Note: the PDK is modified. The flow below ran on IHP SG13G2 with a modified .lib file, in which the cells' delays, pin capacitances and power were randomly rescaled. The results are therefore not those of the original IHP SG13G2. The other PDK files (.lef, .gds, wire RC) are unchanged.

**config.mk**
```make
export PLATFORM = ihp-sg13g2
export DESIGN_NAME = alu_issue_ctrl_flat
export DESIGN_NICKNAME = d
export VERILOG_FILES = /design/src/rtl/alu_issue_ctrl_pkg.sv /design/src/rtl/alu_issue_ctrl_if.sv /design/src/rtl/alu_issue_ctrl.sv /design/src/flat_wrapper.sv
export SDC_FILE = /design/constraint.sdc
export NUM_CORES = 1
export LEC_CHECK = 0
export BUFFER_PORTS_ARGS = -buffer_cell sg13g2_buf_1
export CAP_MARGIN = 20
export CELL_PAD_IN_SITES_DETAIL_PLACEMENT = 0
export CELL_PAD_IN_SITES_GLOBAL_PLACEMENT = 1
export CORE_MARGIN = 18
export CORE_UTILIZATION = 42
export DETAILED_ROUTE_END_ITERATION = 8
export LIB_FILES = /design/modified/sg13g2_stdcell_typ_1p20V_25C.lib
export MAX_ROUTING_LAYER = Metal4
export PLACE_DENSITY_LB_ADDON = 0.1
export SETUP_SLACK_MARGIN = 0.15
export SYNTH_ARGS = -nofsm -noshare
export SYNTH_HDL_FRONTEND = slang
export SYNTH_SLANG_ARGS = --single-unit
```
**constraint.sdc**
```tcl
create_clock -name clk -period 1.45 [get_ports clk]
set_input_delay 0.2175 -clock clk [delete_from_list [all_inputs] [get_ports clk]]
set_output_delay 0.2175 -clock clk [all_outputs]
set_load 0.005 [all_outputs]
```
**src/rtl/alu_issue_ctrl_pkg.sv**
```systemverilog
// Shared definitions for the byte-serial ALU issue controller: data widths,
// command-byte layout, ALU control encodings and FSM states.
package alu_issue_ctrl_pkg;

  localparam int unsigned DATA_W  = 8;
  localparam int unsigned CTRL_W  = 3;
  localparam int unsigned SAMT_W  = 4;
  localparam int unsigned FLAGS_W = 4;
  localparam int unsigned CNT_W   = 2;

  localparam int unsigned CMD_CTRL_LSB  = 0;
  localparam int unsigned CMD_SAMT_LSB  = 3;
  localparam int unsigned CMD_CHAIN_BIT = 7;

  typedef enum logic [CTRL_W-1:0] {
    ALU_ADD     = 3'b000,
    ALU_SUB     = 3'b001,
    ALU_AND     = 3'b010,
    ALU_OR      = 3'b011,
    ALU_SHL_ADD = 3'b100,
    ALU_SHL_SUB = 3'b101,
    ALU_SHR_ADD = 3'b110,
    ALU_SHR_SUB = 3'b111
  } alu_op_e;

  // Field order mirrors the command byte: [7] chain, [6:3] s_amt, [2:0] control.
  typedef struct packed {
    logic              chain;
    logic [SAMT_W-1:0] s_amt;
    logic [CTRL_W-1:0] control;
  } cmd_t;

  typedef struct packed {
    logic overflow;
    logic negative;
    logic zero;
    logic carry;
  } flags_t;

  typedef enum logic [2:0] {
    S_CMD  = 3'd0,
    S_A    = 3'd1,
    S_B    = 3'd2,
    S_EXEC = 3'd3,
    S_OUT  = 3'd4
  } state_e;

endpackage

```
**src/rtl/alu_issue_ctrl_if.sv**
```systemverilog
// Byte input stream, ALU operand/result ports and result output stream
// of the ALU issue controller.
interface alu_issue_ctrl_if;
  import alu_issue_ctrl_pkg::*;

  logic               in_valid;
  logic               in_ready;
  logic [DATA_W-1:0]  in_data;

  logic [DATA_W-1:0]  alu_a;
  logic [DATA_W-1:0]  alu_b;
  logic [CTRL_W-1:0]  alu_control;
  logic [SAMT_W-1:0]  alu_s_amt;
  logic [DATA_W-1:0]  alu_result;
  logic               alu_zero;
  logic               alu_negative;
  logic               alu_carry;
  logic               alu_overflow;

  logic               out_valid;
  logic               out_ready;
  logic [DATA_W-1:0]  out_result;
  logic [FLAGS_W-1:0] out_flags;
  logic               busy;

  modport slave (
    input  in_valid, in_data,
    input  alu_result, alu_zero, alu_negative, alu_carry, alu_overflow,
    input  out_ready,
    output in_ready,
    output alu_a, alu_b, alu_control, alu_s_amt,
    output out_valid, out_result, out_flags, busy
  );

  modport master (
    output in_valid, in_data,
    output alu_result, alu_zero, alu_negative, alu_carry, alu_overflow,
    output out_ready,
    input  in_ready,
    input  alu_a, alu_b, alu_control, alu_s_amt,
    input  out_valid, out_result, out_flags, busy
  );

endinterface

```
**src/rtl/alu_issue_ctrl.sv**
```systemverilog
// Sequences command/operand bytes onto registered ALU inputs, waits ISSUE_WAIT
// cycles, then captures result and flags into an output valid/ready stage.
module alu_issue_ctrl
  import alu_issue_ctrl_pkg::*;
#(
  parameter int unsigned ISSUE_WAIT = 1
) (
  input logic            clk,
  input logic            rst,
  alu_issue_ctrl_if.slave bus
);

  localparam logic [CNT_W-1:0] WAIT_LAST = CNT_W'(ISSUE_WAIT - 32'd1);

  state_e             state_q,      state_d;
  logic [CNT_W-1:0]   cnt_q,        cnt_d;
  logic [DATA_W-1:0]  alu_a_q,      alu_a_d;
  logic [DATA_W-1:0]  alu_b_q,      alu_b_d;
  logic [CTRL_W-1:0]  ctrl_q,       ctrl_d;
  logic [SAMT_W-1:0]  s_amt_q,      s_amt_d;
  logic [DATA_W-1:0]  acc_q,        acc_d;
  logic               acc_valid_q,  acc_valid_d;
  logic [DATA_W-1:0]  out_result_q, out_result_d;
  flags_t             out_flags_q,  out_flags_d;
  logic               out_valid_q,  out_valid_d;
  logic               in_ready_q,   in_ready_d;
  logic               busy_q,       busy_d;

  cmd_t cmd;
  logic in_fire;
  logic out_fire;

  assign cmd      = cmd_t'(bus.in_data);
  assign in_fire  = bus.in_valid && in_ready_q;
  assign out_fire = out_valid_q && bus.out_ready;

  // Next-state and datapath updates; handshake flags are decoded from the next state.
  always_comb begin
    state_d      = state_q;
    cnt_d        = cnt_q;
    alu_a_d      = alu_a_q;
    alu_b_d      = alu_b_q;
    ctrl_d       = ctrl_q;
    s_amt_d      = s_amt_q;
    acc_d        = acc_q;
    acc_valid_d  = acc_valid_q;
    out_result_d = out_result_q;
    out_flags_d  = out_flags_q;

    unique case (state_q)
      S_CMD: begin
        if (in_fire) begin
          ctrl_d  = cmd.control;
          s_amt_d = cmd.s_amt;
          if (cmd.chain) begin
            alu_a_d = acc_valid_q ? acc_q : '0;
            state_d = S_B;
          end else begin
            state_d = S_A;
          end
        end
      end
      S_A: begin
        if (in_fire) begin
          alu_a_d = bus.in_data;
          state_d = S_B;
        end
      end
      S_B: begin
        if (in_fire) begin
          alu_b_d = bus.in_data;
          cnt_d   = '0;
          state_d = S_EXEC;
        end
      end
      S_EXEC: begin
        cnt_d = cnt_q + CNT_W'(1);
        if (cnt_q == WAIT_LAST) begin
          out_result_d = bus.alu_result;
          out_flags_d  = {bus.alu_overflow, bus.alu_negative,
                          bus.alu_zero, bus.alu_carry};
          acc_d        = bus.alu_result;
          acc_valid_d  = 1'b1;
          state_d      = S_OUT;
        end
      end
      S_OUT: begin
        if (out_fire) begin
          state_d = S_CMD;
        end
      end
      default: begin
        state_d = S_CMD;
      end
    endcase

    in_ready_d  = (state_d == S_CMD) || (state_d == S_A) || (state_d == S_B);
    busy_d      = (state_d != S_CMD);
    out_valid_d = (state_d == S_OUT);
  end

  // State register; in_ready comes out of reset high because the FSM idles in S_CMD.
  always_ff @(posedge clk or posedge rst) begin
    if (rst) begin
      state_q      <= S_CMD;
      cnt_q        <= '0;
      alu_a_q      <= '0;
      alu_b_q      <= '0;
      ctrl_q       <= '0;
      s_amt_q      <= '0;
      acc_q        <= '0;
      acc_valid_q  <= 1'b0;
      out_result_q <= '0;
      out_flags_q  <= '0;
      out_valid_q  <= 1'b0;
      in_ready_q   <= 1'b1;
      busy_q       <= 1'b0;
    end else begin
      state_q      <= state_d;
      cnt_q        <= cnt_d;
      alu_a_q      <= alu_a_d;
      alu_b_q      <= alu_b_d;
      ctrl_q       <= ctrl_d;
      s_amt_q      <= s_amt_d;
      acc_q        <= acc_d;
      acc_valid_q  <= acc_valid_d;
      out_result_q <= out_result_d;
      out_flags_q  <= out_flags_d;
      out_valid_q  <= out_valid_d;
      in_ready_q   <= in_ready_d;
      busy_q       <= busy_d;
    end
  end

  assign bus.in_ready    = in_ready_q;
  assign bus.alu_a       = alu_a_q;
  assign bus.alu_b       = alu_b_q;
  assign bus.alu_control = ctrl_q;
  assign bus.alu_s_amt   = s_amt_q;
  assign bus.out_valid   = out_valid_q;
  assign bus.out_result  = out_result_q;
  assign bus.out_flags   = out_flags_q;
  assign bus.busy        = busy_q;

endmodule

```
**src/flat_wrapper.sv**
```systemverilog
// flat-port wrapper written by rule: the top's interface ports become plain ports
module alu_issue_ctrl_flat import alu_issue_ctrl_pkg::*;
#(
  parameter int unsigned ISSUE_WAIT = 1
)
  (clk, rst, bus_in_valid, bus_in_data, bus_alu_result, bus_alu_zero, bus_alu_negative, bus_alu_carry, bus_alu_overflow, bus_out_ready, bus_in_ready, bus_alu_a, bus_alu_b, bus_alu_control, bus_alu_s_amt, bus_out_valid, bus_out_result, bus_out_flags, bus_busy);
  alu_issue_ctrl_if bus_i ();
  input logic clk;
  input logic rst;
  input wire logic [$bits(bus_i.in_valid)-1:0] bus_in_valid;
  input wire logic [$bits(bus_i.in_data)-1:0] bus_in_data;
  input wire logic [$bits(bus_i.alu_result)-1:0] bus_alu_result;
  input wire logic [$bits(bus_i.alu_zero)-1:0] bus_alu_zero;
  input wire logic [$bits(bus_i.alu_negative)-1:0] bus_alu_negative;
  input wire logic [$bits(bus_i.alu_carry)-1:0] bus_alu_carry;
  input wire logic [$bits(bus_i.alu_overflow)-1:0] bus_alu_overflow;
  input wire logic [$bits(bus_i.out_ready)-1:0] bus_out_ready;
  output wire logic [$bits(bus_i.in_ready)-1:0] bus_in_ready;
  output wire logic [$bits(bus_i.alu_a)-1:0] bus_alu_a;
  output wire logic [$bits(bus_i.alu_b)-1:0] bus_alu_b;
  output wire logic [$bits(bus_i.alu_control)-1:0] bus_alu_control;
  output wire logic [$bits(bus_i.alu_s_amt)-1:0] bus_alu_s_amt;
  output wire logic [$bits(bus_i.out_valid)-1:0] bus_out_valid;
  output wire logic [$bits(bus_i.out_result)-1:0] bus_out_result;
  output wire logic [$bits(bus_i.out_flags)-1:0] bus_out_flags;
  output wire logic [$bits(bus_i.busy)-1:0] bus_busy;
  assign bus_i.in_valid = bus_in_valid;
  assign bus_i.in_data = bus_in_data;
  assign bus_i.alu_result = bus_alu_result;
  assign bus_i.alu_zero = bus_alu_zero;
  assign bus_i.alu_negative = bus_alu_negative;
  assign bus_i.alu_carry = bus_alu_carry;
  assign bus_i.alu_overflow = bus_alu_overflow;
  assign bus_i.out_ready = bus_out_ready;
  assign bus_in_ready = bus_i.in_ready;
  assign bus_alu_a = bus_i.alu_a;
  assign bus_alu_b = bus_i.alu_b;
  assign bus_alu_control = bus_i.alu_control;
  assign bus_alu_s_amt = bus_i.alu_s_amt;
  assign bus_out_valid = bus_i.out_valid;
  assign bus_out_result = bus_i.out_result;
  assign bus_out_flags = bus_i.out_flags;
  assign bus_busy = bus_i.busy;
  alu_issue_ctrl #(.ISSUE_WAIT(ISSUE_WAIT)) u_core (.clk(clk), .rst(rst), .bus(bus_i));
endmodule
```
**ihp-sg13g2_excerpts/config.mk**
```make
# From ihp-sg13g2/config.mk (excerpt)
# The design's config.mk overrides what is set with ?=.
export DONT_USE_CELLS += \
sg13g2_lgcp_1 \
sg13g2_sighold \
sg13g2_slgcp_1 \
sg13g2_dfrbp_2
export MIN_ROUTING_LAYER    ?= Metal2
export MAX_ROUTING_LAYER    ?= Metal5
```
**ihp-sg13g2_excerpts/tech.lef**
```lef
# From ihp-sg13g2/lef/sg13g2_tech.lef (excerpt)
LAYER Metal2
  TYPE ROUTING ;
  DIRECTION VERTICAL ;
  PITCH 0.48 ;
  WIDTH 0.20 ;
END Metal2
LAYER Metal3
  TYPE ROUTING ;
  DIRECTION HORIZONTAL ;
  PITCH 0.42 ;
  WIDTH 0.20 ;
END Metal3
LAYER Metal4
  TYPE ROUTING ;
  DIRECTION VERTICAL ;
  PITCH 0.48 ;
  WIDTH 0.20 ;
END Metal4
LAYER Metal5
  TYPE ROUTING ;
  DIRECTION HORIZONTAL ;
  PITCH 0.42 ;
  WIDTH 0.20 ;
END Metal5
# From ihp-sg13g2/lef/sg13g2_stdcell.lef (excerpt)
SITE CoreSite
  CLASS CORE ;
  SIZE 0.48 BY 3.78 ;
END CoreSite
```
**ihp-sg13g2_excerpts/setRC.tcl**
```tcl
# From ihp-sg13g2/setRC.tcl (excerpt)
# Resistance in kohm and capacitance in pF, per um of wire. Final timing uses extracted values instead.
set_layer_rc -layer Metal2 -resistance 2.53519E-03 -capacitance 1.69121E-04
set_layer_rc -layer Metal3 -resistance 1.54329E-03 -capacitance 1.82832E-04
set_layer_rc -layer Metal4 -resistance 6.31424E-04 -capacitance 1.66454E-04
set_layer_rc -layer Metal5 -resistance 6.84051E-04 -capacitance 8.57431E-05
set_wire_rc -signal -resistance 2.07259E-03 -capacitance 1.73072E-04
set_wire_rc -clock -resistance 2.48603E-03 -capacitance 1.44812E-04
```
**ihp-sg13g2_excerpts/modified/cells.lib**
```liberty
/* modified .lib: these are not the original PDK's values */
/* Excerpt of the modified library that the flow read. It holds, for a selection of cell families,
   the type with the most total area after synthesis (run 1). Some cells of the worst setup path
   after synthesis (run 1) are included. Delay tables are given for some arcs of that path, cut to
   the rows and columns near its slews and loads. Where several tables fit an arc's edges, the
   slowest sets its delay; tables that set no delay on this path are left out. The other tables are
   samples, cut to their first index points. Other cells, attributes and tables are omitted. */
/* /design/modified/sg13g2_stdcell_typ_1p20V_25C.lib (modified) */
library (sg13g2_stdcell_typ_1p20V_25C) {
  delay_model : table_lookup;
  capacitive_load_unit (1,pf);
  leakage_power_unit : "1pW";
  time_unit : "1ns";
  voltage_unit : "1V";
  input_threshold_pct_fall : 50;
  input_threshold_pct_rise : 50;
  nom_voltage : 1.2;
  output_threshold_pct_fall : 50;
  output_threshold_pct_rise : 50;
  slew_lower_threshold_pct_fall : 20;
  slew_lower_threshold_pct_rise : 20;
  slew_upper_threshold_pct_fall : 80;
  slew_upper_threshold_pct_rise : 80;
  power_lut_template (POWER_7x7ds1) {
    variable_1 : input_transition_time;
    variable_2 : total_output_net_capacitance;
  }
  lu_table_template (TIMING_DELAY_7x7ds1) {
    variable_1 : input_net_transition;
    variable_2 : total_output_net_capacitance;
  }
  power_lut_template (passive_POWER_7x1ds1) {
    variable_1 : input_transition_time;
  }
  cell (sg13g2_a21oi_2) {
    area : 14.5152;
    pin (Y) {
      direction : "output";
      function : "!((A1*A2)+B1)";
      timing () {
        related_pin : "B1";
        timing_sense : negative_unate;
        timing_type : combinational;
        when : "(A1 * !A2)";
        cell_rise (TIMING_DELAY_7x7ds1) {
          index_1 ("0.0186, 0.0966, 0.174");
          index_2 ("0.001, 0.0468");
          values ( \
            "0.0301494, 0.132899", \
            "0.0495407, 0.159326", \
            "0.0608767, 0.184751" \
          );
        }
      }
    }
    pin (A1) {
      direction : "input";
      capacitance : 0.004011;
    }
    pin (A2) {
      direction : "input";
      capacitance : 0.00419539;
    }
    pin (B1) {
      direction : "input";
      capacitance : 0.00389168;
    }
  }
  cell (sg13g2_a22oi_1) {
    area : 10.8486;
    cell_leakage_power : 94.4282;
    pin (Y) {
      direction : "output";
      function : "!((A1*A2)+(B1*B2))";
    }
    pin (A1) {
      direction : "input";
      capacitance : 0.00214149;
    }
    pin (A2) {
      direction : "input";
      capacitance : 0.00213603;
    }
    pin (B1) {
      direction : "input";
      capacitance : 0.00209613;
    }
    pin (B2) {
      direction : "input";
      capacitance : 0.00208062;
    }
  }
  cell (sg13g2_and2_1) {
    area : 9.072;
    cell_leakage_power : 86.6943;
    pin (X) {
      direction : "output";
      function : "(A*B)";
      timing () {
        related_pin : "A";
        timing_sense : positive_unate;
        timing_type : combinational;
        cell_rise (TIMING_DELAY_7x7ds1) {
          index_1 ("0.0186, 0.0966, 0.174");
          index_2 ("0.001, 0.0234");
          values ( \
            "0.0689494, 0.140485", \
            "0.102427, 0.174975", \
            "0.124395, 0.197803" \
          );
        }
      }
    }
    pin (A) {
      direction : "input";
      capacitance : 0.00223745;
    }
    pin (B) {
      direction : "input";
      capacitance : 0.00223179;
    }
  }
  cell (sg13g2_buf_8) {
    area : 23.5872;
    cell_leakage_power : 609.567;
    pin (X) {
      direction : "output";
      function : "A";
      timing () {
        related_pin : "A";
        timing_sense : positive_unate;
        timing_type : combinational;
        cell_rise (TIMING_DELAY_7x7ds1) {
          index_1 ("0.3294, 0.6408, 1.263");
          index_2 ("0.001, 0.1872");
          values ( \
            "0.19692, 0.299887", \
            "0.259692, 0.37489", \
            "0.344972, 0.482735" \
          );
        }
      }
      internal_power () {
        related_pin : "A";
        rise_power (POWER_7x7ds1) {
          index_1 ("0.0186, 0.0966");
          index_2 ("0.001, 0.1872");
          values ( \
            "0.0324773, 0.0361917", \
            "0.0318375, 0.0344077" \
          );
        }
      }
    }
    pin (A) {
      direction : "input";
      capacitance : 0.00650999;
    }
  }
  cell (sg13g2_dfrbpq_1) {
    area : 48.9888;
    cell_leakage_power : 413.518;
    pin (Q) {
      direction : "output";
      function : "IQ";
      timing () {
        related_pin : "CLK";
        timing_sense : non_unate;
        timing_type : rising_edge;
        cell_rise (TIMING_DELAY_7x7ds1) {
          index_1 ("0.0186, 0.0966");
          index_2 ("0.001, 0.0234, 0.039");
          values ( \
            "0.109418, 0.155089, 0.18541", \
            "0.135718, 0.181791, 0.212194" \
          );
        }
      }
    }
    pin (CLK) {
      direction : "input";
      capacitance : 0.0026035;
      internal_power () {
        rise_power (passive_POWER_7x1ds1) {
          index_1 ("0.0186, 0.0966, 0.174");
          values ( \
            "0.0111573, 0.0107671, 0.0107938" \
          );
        }
      }
    }
    pin (D) {
      direction : "input";
      capacitance : 0.00133444;
    }
    pin (RESET_B) {
      direction : "input";
      capacitance : 0.00478146;
    }
    ff (IQ,IQN) {
      clear : "RESET_B'";
      clocked_on : "CLK";
      next_state : "D";
    }
  }
  cell (sg13g2_inv_1) {
    area : 5.4432;
    cell_leakage_power : 59.853;
    pin (Y) {
      direction : "output";
      function : "!(A)";
      timing () {
        related_pin : "A";
        timing_sense : negative_unate;
        timing_type : combinational;
        cell_rise (TIMING_DELAY_7x7ds1) {
          index_1 ("0.0186, 0.0966");
          index_2 ("0.001, 0.0234, 0.039");
          values ( \
            "0.0259115, 0.10697, 0.161453", \
            "0.0501901, 0.160498, 0.217151" \
          );
        }
      }
    }
    pin (A) {
      direction : "input";
      capacitance : 0.00263805;
    }
  }
  cell (sg13g2_mux2_1) {
    area : 18.144;
    cell_leakage_power : 145.34;
    pin (X) {
      direction : "output";
      function : "(!S*A0)+(S*A1)";
      timing () {
        related_pin : "A0";
        timing_sense : positive_unate;
        timing_type : combinational;
        cell_rise (TIMING_DELAY_7x7ds1) {
          index_1 ("0.0186, 0.0966");
          index_2 ("0.001, 0.0234");
          values ( \
            "0.0598771, 0.1134", \
            "0.0867929, 0.140568" \
          );
        }
      }
      internal_power () {
        related_pin : "S";
        rise_power (POWER_7x7ds1) {
          index_1 ("0.0186, 0.0966");
          index_2 ("0.001, 0.0234, 0.039");
          values ( \
            "0.0107106, 0.0111597, 0.0111921", \
            "0.0106028, 0.0110291, 0.0110981" \
          );
        }
      }
    }
    pin (A0) {
      direction : "input";
      capacitance : 0.00280836;
    }
    pin (A1) {
      direction : "input";
      capacitance : 0.00291346;
    }
    pin (S) {
      direction : "input";
      capacitance : 0.00510081;
    }
  }
  cell (sg13g2_nand2_1) {
    area : 7.2576;
    cell_leakage_power : 89.3702;
    pin (Y) {
      direction : "output";
      function : "!(A*B)";
    }
    pin (A) {
      direction : "input";
      capacitance : 0.00279935;
    }
    pin (B) {
      direction : "input";
      capacitance : 0.00288878;
    }
  }
  cell (sg13g2_nand2b_1) {
    area : 9.072;
    pin (Y) {
      direction : "output";
      function : "!(!A_N*B)";
      timing () {
        related_pin : "B";
        timing_sense : negative_unate;
        timing_type : combinational;
        cell_fall (TIMING_DELAY_7x7ds1) {
          index_1 ("0.0186, 0.0966");
          index_2 ("0.001, 0.0234, 0.039");
          values ( \
            "0.0291487, 0.10203, 0.151276", \
            "0.0471002, 0.129334, 0.179292" \
          );
        }
      }
    }
    pin (A_N) {
      direction : "input";
      capacitance : 0.00217491;
    }
    pin (B) {
      direction : "input";
      capacitance : 0.00293461;
    }
  }
  cell (sg13g2_nor2_2) {
    area : 10.8864;
    pin (Y) {
      direction : "output";
      function : "!(A+B)";
      timing () {
        related_pin : "B";
        timing_sense : negative_unate;
        timing_type : combinational;
        cell_fall (TIMING_DELAY_7x7ds1) {
          index_1 ("0.0186, 0.0966, 0.174");
          index_2 ("0.001, 0.0234");
          values ( \
            "0.0264745, 0.0637979", \
            "0.0517686, 0.116647", \
            "0.0650996, 0.151238" \
          );
        }
      }
    }
    pin (A) {
      direction : "input";
      capacitance : 0.00470069;
    }
    pin (B) {
      direction : "input";
      capacitance : 0.0045395;
    }
  }
  cell (sg13g2_nor2b_1) {
    area : 9.072;
    cell_leakage_power : 79.4574;
    pin (Y) {
      direction : "output";
      function : "!(A+!B_N)";
    }
    pin (A) {
      direction : "input";
      capacitance : 0.00236802;
    }
    pin (B_N) {
      direction : "input";
      capacitance : 0.0018354;
    }
  }
  cell (sg13g2_nor4_2) {
    area : 21.7728;
    pin (Y) {
      direction : "output";
      function : "!(A+B+C+D)";
      timing () {
        related_pin : "C";
        timing_sense : negative_unate;
        timing_type : combinational;
        cell_rise (TIMING_DELAY_7x7ds1) {
          index_1 ("0.0186, 0.0966");
          index_2 ("0.001, 0.0468, 0.078");
          values ( \
            "0.122596, 0.491118, 0.73827", \
            "0.154321, 0.526123, 0.774023" \
          );
        }
      }
    }
    pin (A) {
      direction : "input";
      capacitance : 0.00466469;
    }
    pin (B) {
      direction : "input";
      capacitance : 0.0046309;
    }
    pin (C) {
      direction : "input";
      capacitance : 0.00459437;
    }
    pin (D) {
      direction : "input";
      capacitance : 0.00448252;
    }
  }
  cell (sg13g2_o21ai_1) {
    area : 9.072;
    cell_leakage_power : 84.8488;
    pin (Y) {
      direction : "output";
      function : "!((A1+A2)*B1)";
      timing () {
        related_pin : "A1";
        timing_sense : negative_unate;
        timing_type : combinational;
        cell_rise (TIMING_DELAY_7x7ds1) {
          index_1 ("0.0186, 0.0966");
          index_2 ("0.001, 0.0234, 0.039");
          values ( \
            "0.0634994, 0.212446, 0.314435", \
            "0.0905809, 0.24323, 0.345488" \
          );
        }
      }
    }
    pin (A1) {
      direction : "input";
      capacitance : 0.00323669;
    }
    pin (A2) {
      direction : "input";
      capacitance : 0.00320698;
    }
    pin (B1) {
      direction : "input";
      capacitance : 0.00308124;
    }
  }
  cell (sg13g2_or2_1) {
    area : 9.072;
    cell_leakage_power : 75.8307;
    pin (X) {
      direction : "output";
      function : "(A+B)";
      timing () {
        related_pin : "A";
        timing_sense : positive_unate;
        timing_type : combinational;
        cell_rise (TIMING_DELAY_7x7ds1) {
          index_1 ("0.0186, 0.0966, 0.174");
          index_2 ("0.001, 0.0234");
          values ( \
            "0.060876, 0.132128", \
            "0.101013, 0.17283", \
            "0.126897, 0.199653" \
          );
        }
      }
    }
    pin (A) {
      direction : "input";
      capacitance : 0.00187625;
    }
    pin (B) {
      direction : "input";
      capacitance : 0.00174581;
    }
  }
}
```
The following results are with the modified .lib, not the original.
Word level (Yosys, flattened, before mapping):

Cells that the tools add are included.

* word-level logic and storage cells: 56
* output and inout bits: 38
* memories: 0
* flip-flop bits (word level): 44
* bits in latches: 0
* memory bits (writable): 0
* bits in read-only memories: 0

* order comparisons: 0
* bitwise logic cells: 0
* multiply operators: 0
* equality and inequality tests: 11
* reductions and logical operators: 15
* shifts and indexed selects: 0
* div/mod/pow operators: 0
* $add $sub $neg: 1
* muxes and demuxes: 14

Operators by type and width (count)
* $mux 8: 4
* $pmux 8 s2: 1
* $mux 3: 5
* $pmux 3 s5: 1
* $eq 3x2->1 const B: 3
* $reduce_and 2->1: 4
* $eq 3x1->1 const B: 2
* $eq 3x3->1 const B: 2
* $logic_not 3->1: 2
* $ne 2x1->1 const B: 3
* $mux 2: 2
* $pmux 2 s2: 1
* $reduce_and 4->1: 1
* $reduce_bool 2->1: 2
* $reduce_bool 3->1: 1
* $add 2x1->2 const B: 1
* $logic_and 1x1->1: 2
* $logic_not 2->1: 1
* $logic_or 1x1->1: 2
* $ne 2x2->1 const B: 1

Depth between registers and ports, before layout:

Gate-level depths: netlist (run 1).

* word-level depth: 6
* gate-level depth with buffers: 6
* depth with buffers taken out: 4

Worst setup path after synthesis (run 1):

No wires, ideal clock.

* kind: input port to flip-flop
* start point: in bus_in_valid
* end point: reg u_core.alu_a_q[0] (netlist: u_core.bus.alu_a[0])
* path buffers: 1
* setup slack: 0.489 ns
* setup time: 0.082 ns
* stages: 5
* arrival time: 0.879 ns
* cells stage by stage: nand2b_1 nor4_2 buf_8 nor2_2 a21oi_2

* longest elaborated chain between the ends: 3

Ends and longest elaborated chain
* from (decl): RTL line flat_wrapper.sv:10 `input wire logic [$bits(bus_i.in_valid)-1:0] bus_in_valid;`
* $logic_and 1x1->1 *: RTL line alu_issue_ctrl.sv:34 `assign in_fire = bus.in_valid && in_ready_q;`
* $ne 2x1->1 (no line)
* $reduce_and 4->1 (no line) *
* to (signal assigned): RTL line alu_issue_ctrl.sv:121 `alu_a_q <= alu_a_d;`
* to (decl): RTL line alu_issue_ctrl.sv:17 `logic [DATA_W-1:0] alu_a_q, alu_a_d;`

Mark *: on every way between the ends. The rest lies on a longest branch, timed or not.
A chain may end at the register's enable or synchronous reset.

Final worst setup path (run 1):

* start point: reg u_core.state_q[0]
* end point: reg u_core.alu_a_q[5] (netlist: u_core.bus.alu_a[5])

* longest elaborated chain between the ends: 3

Ends and longest elaborated chain
* from (decl): RTL line alu_issue_ctrl.sv:15 `state_e state_q, state_d;`
* from (signal assigned): RTL line alu_issue_ctrl.sv:119 `state_q <= state_d;`
* $eq 3x1->1 or $logic_not 3->1 (tied branches): RTL line alu_issue_ctrl.sv:50 `unique case (state_q)`
* $ne 2x1->1 (no line), or another cell as far along
* $reduce_and 4->1 (no line)

Several ways; a longest one is shown, not always the timed one.

Use of the excerpt's cells after synthesis (run 1):

Instances and area
* dfrbpq_1: count 43, area of all instances 2106.5 um^2
* mux2_1: count 27, area of all instances 489.9 um^2
* buf_8: count 5, area of all instances 117.9 um^2
* nor2b_1: count 13, area of all instances 117.9 um^2
* a22oi_1: count 8, area of all instances 86.8 um^2
* nand2_1: count 5, area of all instances 36.3 um^2
* nand2b_1: count 4, area of all instances 36.3 um^2
* o21ai_1: count 4, area of all instances 36.3 um^2
* nor4_2: count 1, area of all instances 21.8 um^2
* inv_1: count 3, area of all instances 16.3 um^2
* a21oi_2: count 1, area of all instances 14.5 um^2
* nor2_2: count 1, area of all instances 10.9 um^2
* and2_1: count 1, area of all instances 9.1 um^2
* or2_1: count 1, area of all instances 9.1 um^2
* other types (8): count 33, area of all instances 281.2 um^2
* total: count 150, area of all instances 3390.8 um^2

Slew, load and delay along the worst setup path after synthesis (run 1):

No wires, ideal clock.

* kind: input port to flip-flop
* arrival at the input port: 0.2175 ns

Arcs
* nand2b_1: arc B->Y, edges rise->fall, slew at the input 0.0000 ns, output load 0.0092 pF, cell delay 0.0509 ns, output arrival 0.2684 ns
* nor4_2: arc C->Y, edges fall->rise, slew at the input 0.0518 ns, output load 0.0236 pF, cell delay 0.3185 ns, output arrival 0.5869 ns
* buf_8: arc A->X, edges rise->rise, slew at the input 0.3440 ns, output load 0.0284 pF, cell delay 0.2151 ns, output arrival 0.8020 ns
* nor2_2: arc B->Y, edges rise->fall, slew at the input 0.0540 ns, output load 0.0038 pF, cell delay 0.0442 ns, output arrival 0.8461 ns
* a21oi_2: arc B1->Y, edges fall->rise, slew at the input 0.0274 ns, output load 0.0013 pF, cell delay 0.0331 ns, output arrival 0.8792 ns

* arrival time: 0.8792 ns
* required time: 1.3678 ns
* setup slack: 0.4886 ns

The following results are with the modified .lib, not the original.
==> results of run 1 <==
## metrics by stage
step                      utilization (%)  cells  power (uW)
after floorplan                         -    150        3440
after CTS                            51.4    236        4280
final                                51.4    236        4220
after global placement               49.4    222        3800
after global routing                 51.4    236        4490
after detailed placement             49.4    222        3840
## flip-flops by register name, indices dropped and copies added (netlist names)
name / count
u_core.bus.alu_a: 8
u_core.bus.alu_b: 8
u_core.bus.busy: 1
u_core.acc_q: 8
u_core.bus.out_valid: 1
u_core.state_q: 2
u_core.cnt_q: 2
u_core.bus.alu_s_amt: 4
u_core.bus.alu_control: 3
u_core.bus.out_flags: 4
u_core.bus.in_ready: 1
u_core.acc_valid_q: 1
## power groups by stage
stage | clock network, uW | registers (uW) | logic [uW]
after detailed placement | 0 | 2680 | 1160
after global placement | 0 | 2660 | 1140
after floorplan | 0 | 2620 | 817
after CTS | 462 | 2650 | 1170
after global routing | 504 | 2690 | 1290
final | 447 | 2630 | 1140
## placed cells by master, fill, tap and decap left out, types with 3 or more instances in the layout
cell type and n:
a21oi_1 8, a22oi_1 8, buf_1 81, buf_4 9, dfrbpq_1 43, inv_1 8, mux2_1 27, nand2_1 5
nand2b_1 4, nor2_1 12, nor2b_1 13, nor3_1 3, nor4_1 3, o21ai_1 4
## area by class of cell
class | count | area [um2]
fill | 450 | 3770
sequential | 43 | 2110
multi-input combinational | 93 | 1100
timing repair buffer | 82 | 597
clock buffer | 9 | 131
clock inverter | 5 | 27.2
inverter | 4 | 23.6
## per-layer routing
metal	GRT usage, %	share of wire [%]
Metal2	13.3	49
Metal3	9.65	49
Metal4	0	1.8
Metal5	-	0
## kinds of logic after synthesis
| logic type | count (synthesis) | synth area share [%] |
|---|---|---|
| muxes | 27 | 14.4 |
| DFF | 43 | 62.1 |
| AOI/OAI and AO/OA | 21 | 6.20 |
| buffers and inverters | 14 | 5.30 |
| and+or+nand+nor | 45 | 11.9 |
## final timing paths
| path | cells after the start | endpoint | start | slack [ns] |
|---|---|---|---|---|
| worst max-delay path | 5 | u_core.bus.alu_a[5] | u_core.state_q[0] | 0.43 |
| worst min-delay path | 2 | u_core.acc_q[5] | bus_alu_result[5] | 0.10 |
| worst max register to register | 5 | u_core.bus.alu_a[5] | u_core.state_q[0] | 0.43 |
| worst min register to register | 1 | u_core.bus.alu_s_amt[1] | u_core.bus.alu_s_amt[1] | 0.23 |
| max in group asynchronous | 4 | u_core.bus.alu_a[6] | rst | 0.63 |
| min in group asynchronous | 2 | u_core.bus.out_valid | rst | 0.30 |
## worst reg2reg max path: stages (launching register included)
cell	delay, ns
dfrbpq_1	0.18
nor2_1	0.08
nor4_2	0.27
buf_1	0.27
nor2_1	0.09
a21oi_1	0.06
==> impl_results.md, run 1 <==
* Commonest cells in the netlist: dfrbpq_1 (43), mux2_1 (27), nor2b_1 (13)
* Post-synth cell types at 22
* First-pass GRT wire length at between 9000 and 10000 um
* #FFs+latches synth at 43
* Pin count of the biggest net entering global routing at 9
* Slowest-stage cell, CP: nor4_2
* Ant diodes at 0
* Combinational power share at 27.0%
* Worst hold path class: in2reg
* Metal4 WL post-DR at 108 um
* Pins over their fanout limit at 0
* Post-CTS Hold Buffers at 0
* P_int at 3280 uW
* Initial core utilization at 43.7%
* Count of final setup violators at 0
* Tightest Pin Transition at 0.314 ns
* Drt first pass iters at 4
* Nets at 257
* Mean Syn Cell Area at about 23 um2
* GPL Wtd Cong at 0.637
* Leak at 0.250 uW
* Number of global-route vias before repair at 1426
* Yosys top cell by area: dfrbpq_1
* Clock power frac at approximately a tenth
* Post-synthesis cell count at 150
* Post-DR vias/cell at 5.61
* Max stage delay on crit path at 0.27 ns
* DRC Markers at 0
* Ratio of cells with drive above 1 in the final layout at 6.36%
* Tcrit/Tclk final at a little over two thirds
* Metal2 WL at 3010 um
* # Post-CTS Setup Buffers at 0
* Worst-Skew Late Latency at about 0.28 ns
* Status: finished, final reports clean
* Tmin final at roughly 1.0 ns
* Root buffer cell: buf_4
* Die X at between 100 and 150 um
* Final hold slack at approximately 0.10 ns
* Die ar. at 0.0158 mm2
* Die Ht at 126 um
* CTS buffer count at 9
* N_taps at 0
* Required @ worst endpoint at 1.65 ns
* Rows at 23
* WL final at 6150 um
* Cell area after synthesis at 0.00339 mm2
* Post-route clock skew at 0.00926 ns
* Grt ovf at 0
* Crit path buffers/inverters at 1
* Resized cells post-CTS at 0
* Kind of critical path: reg2reg
* Tot GR Track Use at 7.85%
* Crit Path Max Fanout at 8
* CP Data Arrival Time at around 1.2 ns
* CP top delay family: simple AND/OR/NAND/NOR gates
* DP Wirelength at 5030 um
* DP Worst Slack at 0.248 ns
* CP most frequent cell: nor2_1
* Ys Warns at 1
* Fin. max-slew vios at 0
* Crit-path cells: nor2_1 -> nor4_2 -> buf_1 -> nor2_1 -> a21oi_1
* TritonCTS Sinks at 43
* Hold Fails Final Rpt at 0
* Max-Cap Viols at 0
* Initial DRC count at 59
* Dominant cell by count in the synthesized netlist: dfrbpq_1
* Placed Area at 0.00383 mm2
* Core Area at between 0.007 and 0.008 mm2
* Clock slew at reported path FFs at 0.06 ns
* Sequential-to-total area share from yosys stat at between 60 and 70%
* Worst Setup End Kind: flip-flop
* Share of power burned in registers at between 60 and 70%
* CTS max path bufs at 2
* Max Freq at between 900 and 1000 MHz
* Routed len/inst at 26.1 um
* Final Worst Setup Slack at 0.428 ns
* Synth top area cells: dfrbpq_1 (62%), mux2_1 (14%), buf_8 (3.5%)
* Switching power at around 940 uW
* Metal3 Routed Length at 3030 um
* Final instance area at 0.00399 mm2
* Slew headroom at 87.5%
* Port bufs at 61
* I/O pins at 62
* Antenna violations before repair at 0
* CP Launch Type: flip-flop
* Setup tns final at 0 ns
* Synthesized Nets at 174
* Post-route ant nets at 0
* RSZ-0062 raised after global routing: false
* Area fraction of the dominant cell type after synthesis at 62.1%
* Max H-tree Level at 3
* TritonCTS clock tree: built
* Sw Share at 22.2%
* P per Cell Area at 1060 mW/mm2
* Routed via count at 1324
* VDD IR max at 0.00802 V
* Area Growth Syn to Fin at 17.7%
* Main synth FF type: dfrbpq_1
No activity file was read; power rests on OpenSTA's default activity.
==> run 2, diff against run 1 <==
- clock period: 1.45 -> 0.95 ns (I/O delays scaled with it)
The following results are with the modified .lib, not the original.
==> run 2 against run 1 <==
  * Largest cell class unchanged
  * Clock-buffer cell count unchanged
  * Critical path type unchanged
  * Maximum frequency rose by 15%
  * Worst hold slack got worse by 0.076 ns
  * Highest routed layer unchanged
  * Worst setup slack got worse by 0.37 ns
  * Sequential share of layout area down 5.5 points
  * Sequential power grew 54%
  * Largest power group unchanged
  * First-iteration DRC count up 15%
==> impl_results.md, run 2 (synthesis results as in run 1) <==
* Status: finished, final reports clean
* CP Data Arrival Time at 1.10 ns (-0.12 ns)
* Setup tns final at 0 ns (unchanged)
* Die Ht at 126 um (unchanged)
* CP Launch Type: flip-flop
* Ant diodes at 0 (unchanged)
* Tmin final at 0.889 ns (-0.133 ns)
* RSZ-0062 raised after global routing: true
* Post-DR vias/cell at 5.51 (-1.8%)
* Finished Layout Cells at 257 (+8.9%)
* Leak at 0.227 uW (-8.9%)
* Core Area at 0.00776 mm2 (unchanged)
* Fin. max-slew vios at 0 (unchanged)
* Kind of critical path: reg2reg
* P per Cell Area at 1550 mW/mm2 (+47%)
* Worst hold path class: in2reg
* Routed len/inst at 26.5 um (+1.6%)
* Initial core utilization at 43.7% (unchanged)
* Post-route clock skew at 0.00681 ns (-0.00245 ns)
* Grt ovf at 0 (unchanged)
* Pin count of the biggest net entering global routing at 9 (unchanged)
* Hold Fails Final Rpt at 0 (unchanged)
* Max Freq at 1130 MHz (+15%)
* TritonCTS Sinks at 43 (unchanged)
* TritonCTS clock tree: built
* Count of final setup violators at 0 (unchanged)
* Root buffer cell: buf_4
* WL final at 6810 um (+11%)
* Tot Pwr at 6920 uW (+64%)
* DP Wirelength at 5340 um (+6.2%)
* Nets at 278 (+8.2%)
* Worst Setup End Kind: flip-flop
* Die ar. at 0.0158 mm2 (unchanged)
* Commonest non-fill, non-tap cell in the layout: buf_1
* Pins over their fanout limit at 0 (unchanged)
* N_taps at 0 (unchanged)
* First-pass GRT wire length at 10300 um (+8.3%)
* Rows at 23 (unchanged)
* Number of global-route vias before repair at 1472 (+3.2%)
* Post-route ant nets at 0 (unchanged)
* Clock slew at reported path FFs at 0.06 ns (about the same)
* Initial DRC count at 68 (+15%)
* Tcrit/Tclk final at 93.6% (+23 points)
* CTS max path bufs at 2 (unchanged)
* VDD IR max at 0.00888 V (+11%)
* Port bufs at 61 (unchanged)
* Most frequent cells in the layout: buf_1 (82), dfrbpq_1 (40), mux2_1 (27), nor2b_1 (13)
* Final instance area at 0.00447 mm2 (+12%)
* FILL cells at 419 (-6.9%)
* CTS buffer count at 9 (unchanged)
* Tightest Pin Transition at 0.278 ns (-0.0362 ns)
* Ratio of cells with drive above 1 in the final layout at 19.5% (+13 points)
* Max H-tree Level at 3 (unchanged)
* Die X at 126 um (unchanged)
* Placed instance count at 225 (+1.4%)
* I/O pins at 62 (unchanged)
* Worst-Skew Late Latency at 0.29 ns (about the same)
* Crit Path Max Fanout at 6 (-2)
* Placed Area at 0.00390 mm2 (+1.9%)
* Antenna violations before repair at 0 (unchanged)
* Drt first pass iters at 4 (unchanged)
* Routed via count at 1416 (+6.9%)
* Tot GR Track Use at 8.56% (+0.71 points)
* DRC Markers at 0 (unchanged)
* Max-Cap Viols at 0 (unchanged)
* Slew headroom at 88.9% (+1.4 points)
* Area Growth Syn to Fin at 31.7%
* Required @ worst endpoint at 1.16 ns (-0.49 ns)
* GPL Wtd Cong at 0.682 (+7.1%)
run 2: worst paths after layout:
path / to / from / slack (ns) / cells past startpoint
max: u_core.bus.alu_a[5] / u_core.bus.in_ready / 0.06 / 6
min: u_core.acc_q[6] / bus_alu_result[6] / 0.03 / 2
max reg2reg: u_core.bus.alu_a[5] / u_core.bus.in_ready / 0.06 / 6
min reg2reg: u_core.bus.alu_b[7] / u_core.bus.alu_b[7] / 0.23 / 1
max in group asynchronous: u_core.cnt_q[1] / rst / 0.49 / 3
min in group asynchronous: u_core.bus.alu_control[0] / rst / 0.11 / 2
run 2: critical path: stages (launching register included):
cell	delay [ns]
dfrbpq_1	0.13
nand2b_2	0.09
nor4_2	0.21
buf_2	0.19
buf_8	0.12
nor2_2	0.04
a21oi_2	0.04
run 2: final cells by class:
| class | count | area [um2] | share of cell area [%] |
|---|---|---|---|
| inverters | 4 | 29.0 | 0.650 |
| repair buffers | 103 | 967 | 21.6 |
| clock buffers | 9 | 131 | 2.92 |
| multi-input cells | 93 | 1200 | 26.9 |
| clock inverters | 5 | 27.2 | 0.609 |
| flip-flops and latches | 43 | 2110 | 47.3 |
run 2: layer usage:
| metal | GRT usage [%] | vias up | wire length (um) |
|---|---|---|---|
| Metal1 | - | 767 | - |
| Metal2 | 16.1 | 632 | 3690 |
| Metal3 | 9.36 | 17 | 2990 |
| Metal4 | 0 | 0 | 128 |
| Metal5 | - | - | 0 |
run 2: timing repair:
item                                    4_1_cts  5_1_grt
hold endpoints to repair                      0        7
setup buffers                                 6        5
hold buffers                                  0        7
endpoints found under the setup margin       38       42
resized for setup                            17       19
pin swaps                                     2        3
run 2: through the flow:
stage	util [%]	setup slack, ns	hold slack, ns
floorplan	-	0.00894	0.199
global placement	50.3	-0.0472	0.213
detailed placement	50.3	-0.0726	0.217
CTS	54.0	0.0317	0.00790
global route	57.6	0.00704	0.00156
finish	57.6	0.0612	0.0261
run 2: power breakdown:
part           total, uW  internal [uW]  switching [uW]
combinational       2170           1290             881
clock                700            316             384
sequential          4050           3710             340
total               6920           5320            1600
==> run 3, diff against run 2 <==
- GPL_ROUTABILITY_DRIVEN: default -> 0
- PLACE_DENSITY: default -> 0.8
- PLACE_DENSITY_LB_ADDON: 0.1 -> default
The following results are with the modified .lib, not the original.
==> run 3 against run 2 <==
  * Global-route usage decreased by 0.15 points
  * Sequential share of layout area decreased by 1.9 points
  * Core utilization increased by 2.5 points
  * Final cell count increased by 5.4%
  * Sequential power about the same
  * Die area unchanged
  * Clock-buffer cell count unchanged
  * Largest power group unchanged
  * Total power increased by 1.3%
  * First-iteration DRC count increased by 7.4%
==> impl_results.md, run 3 (synthesis results as in run 1) <==
* Status: finished, final reports clean
* Routed len/inst at 24.7 um (-6.6%)
* Required @ worst endpoint at 1.16 ns (about the same)
* VDD IR max at 0.00761 V (-14%)
* Tmin final at 0.926 ns (+0.0371 ns)
* Setup tns final at 0 ns (unchanged)
* Area Growth Syn to Fin at 37.4%
* Register area at 0.00211 mm2 (about the same)
* DP Wirelength at 4930 um (-7.7%)
* Pins over their fanout limit at 0 (unchanged)
* Final hold slack at 0.0575 ns (+0.0314 ns)
* Worst Setup End Kind: flip-flop
* Area of the multi-input gates at 0.00123 mm2 (+2.6%)
* Fin. max-slew vios at 0 (unchanged)
* TritonCTS clock tree: built
* TritonCTS Sinks at 43 (unchanged)
* Root buffer cell: buf_4
* Initial core utilization at 43.7% (unchanged)
* Clock slew at reported path FFs at 0.06 ns (about the same)
* WL final at 6700 um (-1.5%)
* DRC Markers at 0 (unchanged)
* Core Area at 0.00776 mm2 (unchanged)
* CP Launch Type: flip-flop
* Metal3 Routed Length at 2650 um (-11%)
* Die X at 126 um (unchanged)
* RSZ-0062 raised after global routing: true
* Crit-path cells: nand2b_2 -> nor4_2 -> buf_8 -> buf_8 -> a21oi_2
* I/O pins at 62 (unchanged)
* Drt first pass iters at 4 (unchanged)
* Nets at 292 (+5.0%)
* CP most frequent cell: buf_8
* Count of final setup violators at 0 (unchanged)
* Max H-tree Level at 3 (unchanged)
* Metal4 WL post-DR at 69 um (-46%)
* Tightest Pin Transition at 0.266 ns (-0.0127 ns)
* Ant diodes at 0 (unchanged)
* Final core utilization at 60.0% (+2.5 points)
* Max stage delay on crit path at 0.29 ns (+0.08 ns)
* Port bufs at 61 (unchanged)
* Max Freq at 1080 MHz (-4.0%)
* Crit Path Max Fanout at 8 (+2)
* Tot GR Track Use at 8.41% (-0.15 points)
* Rows at 23 (unchanged)
* Grt ovf at 0 (unchanged)
* Die ar. at 0.0158 mm2 (unchanged)
* Number of global-route vias before repair at 1488 (+1.1%)
* Post-DR vias/cell at 5.36 (-2.8%)
* CP top delay family: simple AND/OR/NAND/NOR gates
* Hold Fails Final Rpt at 0 (unchanged)
* Most frequent cells in the layout: buf_1 (88), dfrbpq_1 (39), mux2_1 (27), nor2b_1 (12), dlygate4sd3_1 (12)
* P per Cell Area at 1510 mW/mm2 (-2.9%)
* Post-route ant nets at 0 (unchanged)
* Kind of critical path: reg2reg
* Slowest-stage cell, CP: nor4_2
* Die Ht at 126 um (unchanged)
* Worst-Skew Late Latency at 0.29 ns (about the same)
* First-pass GRT wire length at 9990 um (-2.9%)
* CTS max path bufs at 2 (unchanged)
* Worst hold path class: in2reg
* Pin count of the biggest net entering global routing at 9 (unchanged)
* Post-route clock skew at 0.0103 ns (+0.00346 ns)
* Commonest non-fill, non-tap cell in the layout: buf_1
* Routed via count at 1452 (+2.5%)
* Crit path buffers/inverters at 2 (unchanged)
* Initial DRC count at 73 (+7.4%)
* CTS buffer count at 9 (unchanged)
* Tot Pwr at 7010 uW (+1.3%)
* Tcrit/Tclk final at 97.5% (+3.9 points)
* Slew headroom at 89.4% (+0.51 points)
* Leak at 0.218 uW (-4.2%)
* Metal2 WL at 3980 um (+7.8%)
* FILL cells at 404 (-3.6%)
* Max-Cap Viols at 0 (unchanged)
* Antenna violations before repair at 0 (unchanged)
* N_taps at 0 (unchanged)
* CP Data Arrival Time at 1.14 ns (+0.04 ns)
* Ratio of cells with drive above 1 in the final layout at 21.8% (+2.3 points)
[run 3: changes by cell type in the layout (fill, tap and decap cells not counted), sizes merged]
cell	delta
dlygate4sd3	+5
buf	+9
[run 3: final cells by class]
| type | count | area share [%] |
|---|---|---|
| sequential | 43 | 45.4 |
| multi-input combinational | 93 | 26.4 |
| timing repair buffer | 117 | 24.1 |
| clock buffer | 9 | 2.80 |
| inverter | 4 | 0.662 |
| clock inverter | 5 | 0.584 |
[run 3: metrics by stage]
stage	setup WS [ns]	std cells	area [um2]
final	0.0241	271	4660
after global routing	-0.0362	271	4660
after CTS	0.0451	252	4290
after detailed placement	-0.0662	226	3920
after global placement	-0.0381	226	3920
after floorplan	0.00894	150	3440
[run 3: worst reg2reg max path, stage by stage, from the launching register on]
cell,delay [ns]
dfrbpq_1,0.13
nand2b_2,0.09
nor4_2,0.29
buf_8,0.21
buf_8,0.10
a21oi_2,0.03
[run 3: worst paths after layout]
kind                                      startpoint                         to  slack (ns)  cells after the start
max reg2reg                      u_core.bus.in_ready        u_core.bus.alu_a[1]        0.02                      5
min                                   bus_in_data[6]    u_core.bus.alu_s_amt[3]        0.06                      2
max in group asynchronous                        rst            u_core.acc_q[0]        0.49                      3
min in group asynchronous                        rst    u_core.bus.alu_s_amt[3]        0.26                      3
min reg2reg                u_core.bus.alu_control[0]  u_core.bus.alu_control[0]        0.23                      1
max                              u_core.bus.in_ready        u_core.bus.alu_a[1]        0.02                      5
[run 3: metal layers]
layer / global-route usage [%] / vias up / part of all wire (%)
Metal2: 16.7 / 646 / 59
Metal5: - / - / 0
Metal1: - / 795 / -
Metal3: 8.50 / 11 / 40
Metal4: 0 / 0 / 1.0
[run 3: report_power, final]
group          switching [uW]  internal [uW]  total [uW]
clock                     383            316         699
sequential                325           3710        4040
combinational             915           1360        2270
[run 3: what timing repair did]
action | in CTS | in global routing
endpoints found under the hold margin | 2 | 10
setup endpoints to repair | 38 | 43
pin swaps | 1 | 5
hold buffers | 2 | 10
setup buffers | 10 | 9
resized for setup | 18 | 25
